--- config.mk ---
export PLATFORM = ihp-sg13g2
export DESIGN_NAME = decoding_block
export DESIGN_NICKNAME = d
export VERILOG_FILES = /design/src/rtl/decoding_block.sv
export SDC_FILE = /design/constraint.sdc
export NUM_CORES = 1
export LEC_CHECK = 0
export ABC_AREA = 1
export ABC_CLOCK_PERIOD_IN_PS = 2100
export BUFFER_PORTS_ARGS = -buffer_cell sg13g2_buf_2
export CAP_MARGIN = 20
export CORE_UTILIZATION = 52
export CTS_CLUSTER_DIAMETER = 40
export DETAILED_ROUTE_END_ITERATION = 6
export PLACE_DENSITY_LB_ADDON = 0.05
export RECOVER_POWER = 100
export REMOVE_ABC_BUFFERS = 1
export SETUP_SLACK_MARGIN = 0.1
export SLEW_MARGIN = 5
export SYNTH_ARGS = -nofsm -noshare
export SYNTH_HDL_FRONTEND = slang
export SYNTH_SLANG_ARGS = --single-unit
--- constraint.sdc ---
create_clock -name dec_clk -period 2.1 [get_ports dec_clk]
set_input_delay 0.105 -clock dec_clk [delete_from_list [all_inputs] [get_ports dec_clk]]
set_output_delay 0.105 -clock dec_clk [all_outputs]
set_load 0.01 [all_outputs]
--- src/rtl/decoding_block.sv ---
// Two-lane receive decoder: strips 64b/66b or 128b/132b sync headers and replays payload bytewise.
// Optional DEC_ERR_CNT_EN adds err_cnt, a saturating count of rejected plus dropped symbols.
module decoding_block #(
  parameter int BAD_HDR_LIMIT = 4
) (
  input  logic         dec_clk,
  input  logic         rst,
  input  logic         enable,
  input  logic [1:0]   gen_speed,
  input  logic         sym_valid,
  input  logic [131:0] lane_0_rx_enc,
  input  logic [131:0] lane_1_rx_enc,
  output logic [7:0]   lane_0_rx,
  output logic [7:0]   lane_1_rx,
  output logic         rx_valid,
  output logic         rx_os,
  output logic [3:0]   byte_idx,
  output logic         sync_err,
  output logic         overflow,
  output logic         lock_lost
`ifdef DEC_ERR_CNT_EN
  ,
  output logic [15:0]  err_cnt
`endif
);

  typedef enum logic {IDLE, UNLOAD} state_t;

  state_t       state;
  logic [1:0]   prev_gen;
  logic [2:0]   bad_cnt;
  logic         pend_full;
  logic [127:0] act_0, act_1, pend_0, pend_1;
  logic         act_os, pend_os;
  logic [1:0]   hdr_0, hdr_1;
  logic [127:0] pay_0, pay_1;
  logic         coded, gen_chg, acc, rej, at_last;
  logic         ld_act_new, ld_act_pend, ld_pend_new, drop;
  logic [3:0]   nxt_idx;

  // Returns {legal, is_ordered_set} for one lane's header.
  function automatic logic [1:0] hdr_class(input logic [1:0] gen, input logic [131:0] s);
    logic [1:0] c;
    c = 2'b00;
    if (gen == 2'd2) begin
      if (s[1:0] == 2'b01)      c = 2'b10;
      else if (s[1:0] == 2'b10) c = 2'b11;
    end else begin
      if (s[131:128] == 4'b1010)      c = 2'b10;
      else if (s[131:128] == 4'b0101) c = 2'b11;
    end
    return c;
  endfunction

  function automatic logic [127:0] strip_hdr(input logic [1:0] gen, input logic [131:0] s);
    return (gen == 2'd2) ? {64'd0, s[65:2]} : s[127:0];
  endfunction

  function automatic logic [7:0] pick_byte(input logic [127:0] p, input logic [3:0] k);
    return p[{k, 3'b000} +: 8];
  endfunction

  function automatic logic [15:0] sat_add(input logic [15:0] c, input logic [1:0] inc);
    logic [16:0] s;
    s = {1'b0, c} + {15'd0, inc};
    return s[16] ? 16'hFFFF : s[15:0];
  endfunction

  always_comb begin
    hdr_0       = hdr_class(gen_speed, lane_0_rx_enc);
    hdr_1       = hdr_class(gen_speed, lane_1_rx_enc);
    pay_0       = strip_hdr(gen_speed, lane_0_rx_enc);
    pay_1       = strip_hdr(gen_speed, lane_1_rx_enc);
    coded       = enable && (gen_speed == 2'd1 || gen_speed == 2'd2);
    gen_chg     = gen_speed != prev_gen;
    acc         = coded && !gen_chg && sym_valid && hdr_0[1] && hdr_1[1] && (hdr_0[0] == hdr_1[0]);
    rej         = coded && !gen_chg && sym_valid && !acc;
    at_last     = coded && !gen_chg && (state == UNLOAD) &&
                  (byte_idx == ((gen_speed == 2'd2) ? 4'd7 : 4'd15));
    ld_act_pend = at_last && pend_full;
    ld_act_new  = acc && ((state == IDLE) || (at_last && !pend_full));
    ld_pend_new = acc && (((state == UNLOAD) && !at_last && !pend_full) || ld_act_pend);
    drop        = acc && (state == UNLOAD) && !at_last && pend_full;
    nxt_idx     = byte_idx + 4'd1;
  end

  // Payload storage: validity lives in state/pend_full, so no reset needed here.
  always_ff @(posedge dec_clk) begin
    if (ld_act_new) begin
      act_0  <= pay_0;
      act_1  <= pay_1;
      act_os <= hdr_0[0];
    end else if (ld_act_pend) begin
      act_0  <= pend_0;
      act_1  <= pend_1;
      act_os <= pend_os;
    end
    if (ld_pend_new) begin
      pend_0  <= pay_0;
      pend_1  <= pay_1;
      pend_os <= hdr_0[0];
    end
  end

  always_ff @(posedge dec_clk or posedge rst) begin
    if (rst) begin
      state     <= IDLE;
      prev_gen  <= 2'd0;
      bad_cnt   <= '0;
      pend_full <= 1'b0;
      lane_0_rx <= '0;
      lane_1_rx <= '0;
      rx_valid  <= 1'b0;
      rx_os     <= 1'b0;
      byte_idx  <= '0;
      sync_err  <= 1'b0;
      overflow  <= 1'b0;
      lock_lost <= 1'b0;
`ifdef DEC_ERR_CNT_EN
      err_cnt   <= '0;
`endif
    end else if (!enable || gen_speed == 2'd3) begin
      state     <= IDLE;
      prev_gen  <= gen_speed;
      bad_cnt   <= '0;
      pend_full <= 1'b0;
      lane_0_rx <= '0;
      lane_1_rx <= '0;
      rx_valid  <= 1'b0;
      rx_os     <= 1'b0;
      byte_idx  <= '0;
      sync_err  <= 1'b0;
      overflow  <= 1'b0;
      lock_lost <= 1'b0;
`ifdef DEC_ERR_CNT_EN
      err_cnt   <= '0;
`endif
    end else begin
      prev_gen <= gen_speed;
      sync_err <= rej;
      if (rej) begin
        if (bad_cnt < 3'(BAD_HDR_LIMIT)) bad_cnt <= bad_cnt + 3'd1;
        if (int'(bad_cnt) + 1 >= BAD_HDR_LIMIT) lock_lost <= 1'b1;
      end else if (acc) begin
        bad_cnt <= '0;
      end
      if (drop) overflow <= 1'b1;
`ifdef DEC_ERR_CNT_EN
      err_cnt <= sat_add(err_cnt, {1'b0, rej} + {1'b0, drop});
`endif
      if (gen_chg) begin
        state     <= IDLE;
        pend_full <= 1'b0;
        rx_valid  <= 1'b0;
        rx_os     <= 1'b0;
        byte_idx  <= '0;
      end else if (gen_speed == 2'd0) begin
        state     <= IDLE;
        pend_full <= 1'b0;
        lane_0_rx <= lane_0_rx_enc[7:0];
        lane_1_rx <= lane_1_rx_enc[7:0];
        rx_valid  <= sym_valid;
        rx_os     <= 1'b0;
        byte_idx  <= '0;
      end else begin
        if (ld_pend_new)      pend_full <= 1'b1;
        else if (ld_act_pend) pend_full <= 1'b0;
        // Byte 0 of a newly active symbol is emitted on the same edge it is loaded.
        if (ld_act_new) begin
          state     <= UNLOAD;
          rx_valid  <= 1'b1;
          rx_os     <= hdr_0[0];
          byte_idx  <= '0;
          lane_0_rx <= pay_0[7:0];
          lane_1_rx <= pay_1[7:0];
        end else if (ld_act_pend) begin
          state     <= UNLOAD;
          rx_valid  <= 1'b1;
          rx_os     <= pend_os;
          byte_idx  <= '0;
          lane_0_rx <= pend_0[7:0];
          lane_1_rx <= pend_1[7:0];
        end else if (state == UNLOAD && !at_last) begin
          rx_valid  <= 1'b1;
          rx_os     <= act_os;
          byte_idx  <= nxt_idx;
          lane_0_rx <= pick_byte(act_0, nxt_idx);
          lane_1_rx <= pick_byte(act_1, nxt_idx);
        end else begin
          state    <= IDLE;
          rx_valid <= 1'b0;
          rx_os    <= 1'b0;
          byte_idx <= '0;
        end
      end
    end
  end

endmodule
After elaboration in Yosys (flattened, before gate mapping):

Index checks and enable logic that the tools add are counted.

* bits in registers: 546
* bits in latches: 0
* RAM bits: 0
* bits in read-only memories: 0
* bits of input ports: 270
* logic and storage cells: 151
* memories kept: 0

* add/subtract/negate cells: 3
* multipliers: 0
* div/mod/pow operators: 0
* $lt $le $gt $ge: 2
* equal/unequal tests: 17
* shifts and indexed selects: 2
* mux-type cells: 70
* bitwise operators: 1
* reduce and logical (&&, ||, !) cells: 38

Operators with widths (count)
* 2-to-1 mux 128 bit: 6
* variable part select 128 x 8 -> 8 bit: 2
* 2-to-1 mux 8 bit: 12
* 2-to-1 mux 1 bit: 31
* 2-to-1 mux 4 bit: 7
* 2-to-1 mux 2 bit: 10
* logical AND 1 bit: 18
* 2-to-1 mux 3 bit: 4
* nonzero test 5 bit: 2
* equality test 2 bit (second input constant): 4
* equality test 4 x 3 -> 1 bit (second input constant): 2
* equality test 4 bit (second input constant): 2
* nonzero test 2 bit: 4
* equality test 2 x 1 -> 1 bit (second input constant): 3
* inequality test 6 bit (second input constant): 1
* AND reduction 2 bit: 3
* logical NOT 1 bit: 5
* adder 3 x 1 -> 4 bit (second input constant): 1
* adder 4 x 1 -> 4 bit (second input constant): 1
* equality test 4 bit: 1
* >= comparator 4 x 3 -> 1 bit (second input constant): 1
* logical OR 1 bit: 4
* adder 3 x 1 -> 3 bit (second input constant): 1
* < comparator 3 bit (second input constant): 1
* 7 further kinds: 7

Longest topological paths before layout:

Gate-level depths: netlist of the first run.

* depth in word-level cells: 15
* gate-level depth with buffers: 17

Worst setup path after synthesis of the first run:

OpenSTA, ideal clock, no wires.

* path kind: reg-to-reg
* from: register byte_idx[0]
* to: register pend_1[64]
* library setup time: 0.128 ns
* arrival time: 1.389 ns
* required time: 1.972 ns
* slack: 0.582 ns
* stages on the path, launching flop included: 18
* buffers on the path: 7
* period minus slack after synthesis: 1.518 ns
* cells stage by stage: dfrbpq_1 buf_8 nand2_2 buf_4 nor2_2 nand2_1 nor2_2 nand2_2 nor2b_2 buf_8 inv_8 o21ai_1 nand2_2 buf_4 buf_8 buf_16 buf_16 o21ai_1

* longest elaborated chain between the ends: 7
* elaborated cells between the ends (all ways): 8

Ends and longest elaborated chain
* start: declaration: line 17 `output logic [3:0] byte_idx,`
* start signal: assignment: line 186 `byte_idx <= nxt_idx;`
* equality test 4 bit *: line 79 `(byte_idx == ((gen_speed == 2'd2) ? 4'd7 : 4'd15));`
* logical AND 1 bit *: line 78 `at_last = coded && !gen_chg && (state == UNLOAD) &&`
* logical NOT 1 bit: line 82 `ld_pend_new = acc && (((state == UNLOAD) && !at_last && !pend_full) || ld_act_pend);`
* logical AND 1 bit (2 in a row): line 82
* logical OR 1 bit *: line 82
* logical AND 1 bit *: line 82
* end signal: assignment: line 100 `pend_1 <= pay_1;`
* end: declaration: line 33 `logic [127:0] act_0, act_1, pend_0, pend_1;`

Mark *: on every way between the ends. The rest lies on a longest branch, timed or not.
A chain may end at the register's enable or synchronous reset.

Worst setup path in the final report of the first run:

* from: input gen_speed[0]
* to: register pend_0[15]

* longest elaborated chain between the ends: 11
* elaborated cells between the ends (all ways): 25

Ends and longest elaborated chain
* start: declaration: line 9 `input logic [1:0] gen_speed,`
* parallel branches: the longest is 11 deep, another holds 2-to-1 mux 4 bit
* end signal: assignment: line 99 `pend_0 <= pay_0;`
* end: declaration: line 33

Several ways; the timed one is not identified.

==> flow_summary_export.csv, run 1 <==
group,metric,value,unit
global_routing,grt_antenna_before_repair,0,
route,drc_errors,0,
pwr,power_density,502,mW/mm^2
route,dr.pass1.iters,5,
clock_network,clock_sinks,546,
clock_network,root_buffer,"buf_16",
setup_path,worstPathArrival,2.23,ns
route,wl_metal4,4.32,mm
die,die-width,350,um
route,route.metal3.wl,52.5,mm
logic_synthesis,synth_common_cells,"nand2_1, o21ai_1, dfrbpq_1",
sta,layout_min_cycle_time,1.96,ns
setup_path,r2r-end,"pend_1[82]$_DFFE_PP_",
route,drtIter0Drc,1344,
die,taps,0,
hold_path,min_path_cells,4,
global_routing,grtUsagemetal4,0.518,%
sta,drv_fanout,1,
global_routing,grt_start_max_net_pins,17,
pwr,ir_drop,14.8,mV
clock_network,cts.path.max_buffers,4,
pwr,power,35.9,mW
global_routing,top_usage_layer,"Metal2",
final_layout,seq_area,0.0267,sq mm
hold_path,hold_path.class,"in2reg",
final_layout,fill_cells,4407,
global_routing,grt.metal3_usage,20.3,%
setup_path,cp-end-kind,"flip-flop",
die,die_h,350,um
route,vias,26700,
sta,fin_worst_skew,0.0112,ns
final_layout,syn2layout_area_growth,38.8,%
clock_network,clock_latency,0.40,ns
die,core,0.0975,sq mm
global_routing,use_metal2,30.7,%
final_layout,stdcell_count,5029,
outcome,status,"finished, violations left",
final_layout,drive_gt1_share,11.8,%
die,initial_utilization,53.0,%
setup_path,rrSetupSlack,0.20,ns
die,die_area,0.123,sq mm
setup_path,worstReg2RegStart,"byte_idx[3]$_DFF_PP0_",
logic_synthesis,ys.flop_type,"dfrbpq_1",
final_layout,final_util,73.5,%
final_layout,multi_input_area,0.0198,sq mm
route,metal2Wirelength,63.4,mm
route,ant_nets,0,
logic_synthesis,syn_area_per_cell,14.7,sq um
place,io_buffers,294,
place,hpwl,89.5,mm
hold_path,hold_end,"pend_0[24]$_DFFE_PP_",
logic_synthesis,ys_ff_latch,546,
sta,relSlewSlack,83.7,%
setup_path,reg2reg_depth,15,
route,routed_wl,120,mm
final_layout,n_antenna_cell,0,
place,dp_cells,4483,
job,maxCapViolCount,0,
logic_synthesis,synth-seq-area-share,51.8,%
outcome,violations,"fanout limit",
place,gp_congestion,0.515,
route,viasPerCell,5.31,
sta,setup_violations,0,
global_routing,first_global_vias,26900,
setup_path,crit_path_max_fanout,8,
logic_synthesis,yosysWarnings,1,
clock_network,tritoncts,"built",
sta,maxSlewViolCount,0,
logic_synthesis,synth_cell_type_count,30,
clock_network,cts-htree-levels,5,
pwr,p_leak,2190,nW
logic_synthesis,synthTopCellsByArea,"dfrbpq_1, o21ai_1, nand2_1",
route,wl_per_cell,23.9,um
logic_synthesis,yosysMostFrequentCell,"nand2_1",
place,place_ws,0.0854,ns
logic_synthesis,yosysTopAreaCell,"dfrbpq_1",
sta,fmax,509,MHz
sta,setup_slack,0.136,ns
die,io_pins,295,
global_routing,grt_overflow,0,
logic_synthesis,postSynthCellCount,3509,
sta,rsz0062_at_grt,"no",
die,rows,82,
setup_path,worstSetupPathType,"in2reg",
logic_synthesis,netlist.area_leader.share,51.8,%
global_routing,track_usage,12.6,%
setup_path,worst-endpoint-required,2.37,ns
global_routing,grt_pass1_wl,182,mm
setup_path,start_kind,"primary input",
sta,finalSetupTns,0,ns
logic_synthesis,syn_area,0.0516,sq mm
sta,tightestPinTransition,0.408,ns
sta,min_period_over_period,93.5,%
final_layout,fin_nets,5217,
clock_network,numCtsBuffers,167,
clock_network,clk_pin_slew,0.02,ns
sta,hold_violations,0,
hold_path,min_from,"lane_0_rx_enc[24]",
==> state kept, by name, summed over array words and instances (netlist names) <==
register   flops
act_0        128
act_1        128
act_os         1
bad_cnt        3
byte_idx       4
lane_0_rx      8
lane_1_rx      8
lock_lost      1
overflow       1
pend_0       128
pend_1       128
pend_full      1
pend_os        1
prev_gen       2
rx_os          1
rx_valid       1
state          1
sync_err       1
==> stage by stage <==
stage / cell area, sq um / hold slack, ns
after floorplan: 52000 / 0.137
after global placement: 58000 / 0.228
after detailed placement: 58000 / 0.229
after CTS: 71600 / 0.000309
after global routing: 71600 / 0.00312
final: 71600 / 0.0361
==> critical path, cell delays in order <==
cell and delay (ns):
dlygate4sd3_1 0.34, buf_1 0.11, inv_1 0.07, nand2_1 0.06, buf_2 0.13, buf_2 0.18
buf_1 0.19, buf_1 0.19, buf_1 0.18, nand2b_1 0.08, o21ai_1 0.09, dlygate4sd3_1 0.45
o21ai_1 0.06
==> what timing repair did <==
action                                 CTS  global route
pin swaps                                0             1
hold buffers                           290             1
setup endpoints to repair                5           125
gates cloned                             0             0
gates resized for setup                  0            28
setup buffers                            1             3
endpoints found under the hold margin  353             1
==> worst max-delay path by stage <==
stage	endpoint	slack (ns)	cells past startpoint	start
after floorplan	pend_0[0]$_DFFE_PP_	-7.86	11	gen_speed[0]
after global routing	pend_1[117]$_DFFE_PP_	0.04	15	byte_idx[3]$_DFF_PP0_
after global placement	lane_0_rx[3]$_DFFE_PP0P_	0.17	12	byte_idx[1]$_DFF_PP0_
after detailed placement	pend_0[111]$_DFFE_PP_	0.09	14	byte_idx[0]$_DFF_PP0_
after CTS	act_0[28]$_DFFE_PP_	0.15	15	byte_idx[0]$_DFF_PP0_
final	pend_0[15]$_DFFE_PP_	0.14	13	gen_speed[0]
==> cell type report <==
| type | count | area share (%) |
|---|---|---|
| inverter | 315 | 2.44 |
| tie | 514 | 5.21 |
| sequential | 546 | 37.4 |
| clock inverter | 60 | 0.560 |
| timing repair buffer | 999 | 15.0 |
| clock buffer | 191 | 11.7 |
| multi-input combinational | 2404 | 27.7 |
==> routing by layer <==
metal,up-vias,part of all wire (%)
Metal1,14200,-
Metal2,12000,53
Metal3,561,44
Metal4,12,3.6
Metal5,-,0.069
==> report_power, final <==
part	internal (mW)	switching (mW)	total [mW]
Sequential	15.5	0.383	15.9
Combinational	1.16	1.33	2.49
Clock	12.9	4.63	17.5
Total	29.6	6.34	35.9
==> logic make-up after synthesis <==
group / after synthesis / share of synthesized area [%]
AND/OR/NAND/NOR: 1429 / 21.1
AO/OA/AOI/OAI: 969 / 17.1
buffers and inverters: 558 / 9.76
flip-flops: 546 / 51.8
XOR/XNOR: 5 / 0.141
multiplexers: 1 / 0.0352
other: 1 / 0.0141
==> layout by cell type, fill, tap and decap left out <==
cell	count
buf_8	24
buf_2	325
a22oi_1	7
a21oi_2	1
nand2_2	7
dfrbpq_2	1
o21ai_1	659
dlygate4sd3_1	291
nor2b_2	1
nand4_1	2
inv_2	30
buf_16	179
mux2_1	1
inv_4	5
a21o_1	2
buf_1	360
nor2_1	422
inv_1	338
nand2b_1	133
buf_4	11
nand2_1	732
inv_8	2
nor3_2	1
a21oi_1	300
dfrbpq_1	545
nor2b_1	18
xnor2_1	5
tiehi	514
nor2_2	6
nor4_1	1
nand3_1	81
nor3_1	25
Note: power is estimated with default switching activity, not from simulation.
==> run 2: changes to the inputs <==
--- a/config.mk
+++ b/config.mk
@@ -6,7 +6,7 @@
 export NUM_CORES = 1
 export LEC_CHECK = 0
 export ABC_AREA = 1
-export ABC_CLOCK_PERIOD_IN_PS = 2100
+export ABC_CLOCK_PERIOD_IN_PS = 2300
 export BUFFER_PORTS_ARGS = -buffer_cell sg13g2_buf_2
 export CAP_MARGIN = 20
 export CORE_UTILIZATION = 52
==> constraint.sdc (replaced) <==
create_clock -name dec_clk -period 2.3 [get_ports dec_clk]
set_input_delay 0.345 -clock dec_clk [delete_from_list [all_inputs] [get_ports dec_clk]]
set_output_delay 0.345 -clock dec_clk [all_outputs]
set_load 0.02 [all_outputs]
==> flow_summary_export.csv, run 2 (synthesis results as in run 1) <==
group,metric,value,unit
hold_path,min_from,"gen_speed[0]",
sta,fmax,485,MHz
sta,setup_violations,0,
setup_path,worstSetupPathType,"reg2reg",
hold_path,hold_path.class,"in2reg",
setup_path,reg2reg_depth,13,
setup_path,r2r-end,"pend_0[119]$_DFFE_PP_",
pwr,ir_drop,9.42,mV
route,wl_per_cell,23.9,um
sta,min_period_over_period,89.7,%
route,viasPerCell,5.28,
sta,relSlewSlack,77.5,%
global_routing,grt.metal3_usage,19.6,%
clock_network,cts_setup_buffers,0,
clock_network,numCtsBuffers,168,
route,vias,25100,
final_layout,final_util,68.6,%
setup_path,crit_path_max_fanout,8,
hold_path,min_path_cells,1,
setup_path,worstReg2RegStart,"byte_idx[0]$_DFF_PP0_",
global_routing,grtUsagemetal4,0.264,%
sta,tightestPinTransition,0.563,ns
global_routing,use_metal2,28.9,%
clock_network,clock_latency,0.40,ns
final_layout,stdcell_count,4741,
global_routing,top_usage_layer,"Metal2",
pwr,p_leak,2360,nW
route,dr.pass1.iters,5,
route,ant_nets,0,
job,maxCapViolCount,0,
final_layout,fin_nets,4928,
sta,fin_worst_skew,0.0173,ns
die,die_h,350,um
sta,drv_fanout,1,
route,drc_errors,0,
sta,rsz0062_at_grt,"no",
clock_network,cts-htree-levels,5,
global_routing,grt_overflow,0,
clock_network,root_buffer,"buf_16",
clock_network,clk_pin_slew,0.02,ns
global_routing,grt_pass1_wl,173,mm
final_layout,n_antenna_cell,0,
die,die-width,350,um
route,routed_wl,113,mm
setup_path,worstPathArrival,2.32,ns
setup_path,rrSetupSlack,0.24,ns
final_layout,syn2layout_area_growth,29.5,%
global_routing,grt_start_max_net_pins,17,
global_routing,grt_antenna_before_repair,0,
sta,layout_min_cycle_time,2.06,ns
place,gp_congestion,0.514,
die,taps,0,
die,io_pins,295,
final_layout,drive_gt1_share,11.7,%
pwr,power_density,486,mW/mm^2
clock_network,postCtsResizedCells,0,
die,rows,82,
hold_path,hold_end,"prev_gen[0]$_DFF_PP0_",
final_layout,layout_commonest_cell,"nand2_1",
route,drtIter0Drc,1354,
setup_path,start_kind,"flip-flop",
clock_network,tritoncts,"built",
global_routing,track_usage,12.0,%
die,die_area,0.123,sq mm
place,io_buffers,294,
place,hpwl,87.9,mm
outcome,violations,"fanout limit",
place,dp_cells,4488,
die,core,0.0975,sq mm
global_routing,first_global_vias,25800,
sta,maxSlewViolCount,0,
clock_network,clock_sinks,546,
die,initial_utilization,53.0,%
setup_path,worst-endpoint-required,2.56,ns
final_layout,mostFrequentLayoutCells,"nand2_1, o21ai_1, dfrbpq_1",
sta,hold_violations,0,
clock_network,cts_hold_buf,0,
setup_path,cp-end-kind,"flip-flop",
outcome,status,"finished, violations left",
clock_network,cts.path.max_buffers,4,
[run 2: cell count changes in the layout (fill, tap and decap cells not counted), sizes merged]
| cell | before | now |
|---|---|---|
| inv | 375 | 377 |
| buf | 899 | 900 |
| dlygate4sd3 | 291 | 0 |
[run 2: metrics by stage]
stage	total power, mW	TNS, ns	hold WS [ns]	instance area (sq um)	setup slack, ns
4_1_cts	32.5	0	0.0256	66900	0.286
5_1_grt	33.4	0	0.0613	66800	0.0593
3_5_place_dp	16.4	0	0.281	58100	0.121
6_report	32.5	0	0.118	66800	0.236
2_1_floorplan	15.8	-3538.36	0.266	52000	-7.90
3_3_place_gp	16.4	0	0.277	58100	0.147
[run 2: power breakdown]
part	internal [mW]	switching, mW
logic	0.774	1.12
clock network	11.8	4.26
registers	14.2	0.320
total	26.8	5.71
[run 2: worst max-delay path by stage]
stage	start	endpoint	slack [ns]	cells after the start
2_1_floorplan	gen_speed[0]	pend_0[0]$_DFFE_PP_	-7.90	11
3_3_place_gp	gen_speed[0]	pend_1[123]$_DFFE_PP_	0.15	15
3_5_place_dp	gen_speed[0]	pend_0[119]$_DFFE_PP_	0.12	15
4_1_cts	byte_idx[0]$_DFF_PP0_	pend_0[119]$_DFFE_PP_	0.29	13
5_1_grt	prev_gen[0]$_DFF_PP0_	act_0[41]$_DFFE_PP_	0.06	12
6_report	byte_idx[0]$_DFF_PP0_	pend_0[119]$_DFFE_PP_	0.24	13
[run 2: final cells by class]
cell class / count / area (sq um)
inverters: 315 / 1740
flip-flops and latches: 546 / 26700
tie cells: 514 / 3730
repair buffers: 709 / 5910
fillers: 4865 / 30600
clock inverters: 62 / 459
clock buffers: 191 / 8420
multi-input cells: 2404 / 19800
[run 2: routing by layer]
metal   routed length [um]  vias to the layer above
Metal3               50300                      457
Metal2               59700                    11000
Metal4                3340                        4
Metal1                   -                    13600
Metal5                  21                        -
[run 2: critical path, stage by stage, from the launching register on]
cell,delay (ns)
dfrbpq_1,0.26
nand2_2,0.09
nor2_2,0.08
nand2_1,0.06
nor2_1,0.11
nand2_1,0.12
nor2b_2,0.27
inv_8,0.08
o21ai_1,0.06
nand2_2,0.18
buf_4,0.16
buf_1,0.15
buf_1,0.18
o21ai_1,0.13
==> run 3: changes to the inputs <==
--- a/config.mk
+++ b/config.mk
@@ -7,7 +7,7 @@
 export LEC_CHECK = 0
 export ABC_AREA = 1
 export ABC_CLOCK_PERIOD_IN_PS = 2300
-export BUFFER_PORTS_ARGS = -buffer_cell sg13g2_buf_2
+export BUFFER_PORTS_ARGS = -buffer_cell sg13g2_buf_1
 export CAP_MARGIN = 20
 export CORE_UTILIZATION = 52
 export CTS_CLUSTER_DIAMETER = 40
==> flow_summary_export.csv, run 3 (synthesis results as in run 1) <==
group,metric,value,unit
outcome,status,"finished, violations left",
outcome,violations,"fanout limit",
sta,relSlewSlack,82.9,%
die,initial_utilization,53.0,%
setup_path,worstPathArrival,2.31,ns
clock_network,cts.path.max_buffers,4,
pwr,ir_drop,12.7,mV
setup_path,rrSetupSlack,0.26,ns
sta,setup_violations,0,
sta,maxSlewViolCount,0,
route,drtIter0Drc,1270,
clock_network,numCtsBuffers,170,
sta,min_period_over_period,88.8,%
global_routing,first_global_vias,25500,
setup_path,crit_buf_inv,4,
clock_network,clk_pin_slew,0.02,ns
clock_network,clock_latency,0.41,ns
sta,rsz0062_at_grt,"no",
route,dr.pass1.iters,5,
setup_path,start_kind,"flip-flop",
final_layout,fin_nets,4939,
final_layout,fin_area,0.0665,sq mm
place,io_buffers,294,
setup_path,crit_top_cell,"nand2_2",
setup_path,worst-endpoint-required,2.57,ns
global_routing,track_usage,11.8,%
final_layout,mostFrequentLayoutCells,"nand2_1, buf_1, o21ai_1",
hold_path,min_from,"gen_speed[1]",
pwr,power,32.7,mW
sta,drv_fanout,1,
die,die-width,350,um
setup_path,crit_path_max_fanout,8,
route,routed_wl,112,mm
hold_path,hold_end,"prev_gen[1]$_DFF_PP0_",
sta,finalSetupTns,0,ns
setup_path,slowest_delay,0.23,ns
sta,tightestPinTransition,0.428,ns
global_routing,grt_start_max_net_pins,17,
die,rows,82,
die,taps,0,
hold_path,min_path_cells,1,
setup_path,worstSetupPathType,"reg2reg",
route,vias,24900,
job,maxCapViolCount,0,
global_routing,grt_antenna_before_repair,0,
setup_path,cpLargestDelayFamily,"simple AND/OR/NAND/NOR gates",
place,dp_cells,4494,
setup_path,worstReg2RegStart,"byte_idx[1]$_DFF_PP0_",
route,drc_errors,0,
final_layout,drive_gt1_share,6.06,%
setup_path,r2r-end,"act_0[21]$_DFFE_PP_",
sta,hold_violations,0,
final_layout,syn2layout_area_growth,28.9,%
setup_path,crit_slowest_cell,"buf_1",
route,viasPerCell,5.25,
pwr,p_leak,2360,nW
die,io_pins,295,
hold_path,hold_path.class,"in2reg",
pwr,power_density,492,mW/mm^2
sta,layout_min_cycle_time,2.04,ns
die,die_h,350,um
clock_network,tritoncts,"built",
setup_path,cp-end-kind,"flip-flop",
setup_path,startpoint,"byte_idx[1]$_DFF_PP0_",
die,die_area,0.123,sq mm
clock_network,clock_sinks,546,
place,hpwl,87.4,mm
setup_path,path_cells,"nand2_2 -> nor2_2 -> nand2_1 -> nor2_1 -> nand2_2 -> nand2_2 -> nand2_2 -> nor2_2 -> nor2_1 -> inv_8 -> buf_2 -> buf_1 -> buf_1 -> o21ai_1",
route,ant_nets,0,
global_routing,grt_pass1_wl,170,mm
die,core,0.0975,sq mm
global_routing,grt_overflow,0,
final_layout,n_antenna_cell,0,
final_layout,layout_commonest_cell,"nand2_1",
place,gp_congestion,0.525,
setup_path,reg2reg_depth,14,
place,placed_area,0.0575,sq mm
sta,hold_slack,0.114,ns
sta,fin_worst_skew,0.0175,ns
clock_network,cts-htree-levels,5,
final_layout,stdcell_count,4749,
clock_network,root_buffer,"buf_16",
route,wl_per_cell,23.6,um
sta,fmax,490,MHz
[run 3: cell types whose count changed in the layout (fill, tap and decap cells not counted), moves of 5 or more]
| cell | change |
|---|---|
| buf_16 | +5 |
| buf_1 | +277 |
| inv_2 | -5 |
| buf_2 | -269 |
| buf_8 | -7 |
| buf_4 | +7 |
[run 3: worst reg2reg max path: cells and delay by family (launching register included)]
family	cells	stage delay [ns]
flip-flops	1	0.21
AND/OR/NAND/NOR	9	0.98
buffers and inverters	4	0.61
AO/OA/AOI/OAI	1	0.11
[run 3: worst max-delay path by stage]
stage	to	slack (ns)	cells past startpoint
after floorplan	pend_0[0]$_DFFE_PP_	-7.90	11
after global placement	lane_0_rx[0]$_DFFE_PP0P_	-0.003	12
after detailed placement	lane_0_rx[0]$_DFFE_PP0P_	-0.006	12
after CTS	lane_1_rx[3]$_DFFE_PP0P_	0.18	15
after global routing	act_0[21]$_DFFE_PP_	0.05	14
final	act_0[21]$_DFFE_PP_	0.26	14
[run 3: repair_timing]
action	CTS	global route
pin swaps	1	0
setup endpoints to repair	9	61
setup buffers	2	1
endpoints found under the hold margin	0	0
hold buffers	0	0
gates resized for setup	0	6
[run 3: per-layer routing]
metal	routed length, um	GRT usage [%]	vias up
Metal1	-	-	13600
Metal4	3470	0.199	4
Metal2	58800	28.7	10900
Metal5	24	0	-
Metal3	49900	19.2	425
[run 3: cell type report]
class,instances,area (sq um)
Tie cell,514,3730
Sequential cell,546,26700
Timing Repair Buffer,718,5440
Inverter,315,1750
Multi-Input combinational cell,2404,19800
Clock inverter,57,421
Fill cell,4883,30900
Clock buffer,195,8630
[run 3: report_power, final]
part | total (mW) | internal, mW | switching [mW]
logic | 1.83 | 0.727 | 1.10
clock network | 16.4 | 12.1 | 4.31
registers | 14.5 | 14.2 | 0.314
[run 3: per-stage QoR]
step	util, %	worst slack, ns
after floorplan	-	-7.90
after global placement	58.9	-0.00338
after detailed placement	59.0	-0.00619
after CTS	68.3	0.176
after global routing	68.3	0.0546
final	68.3	0.257
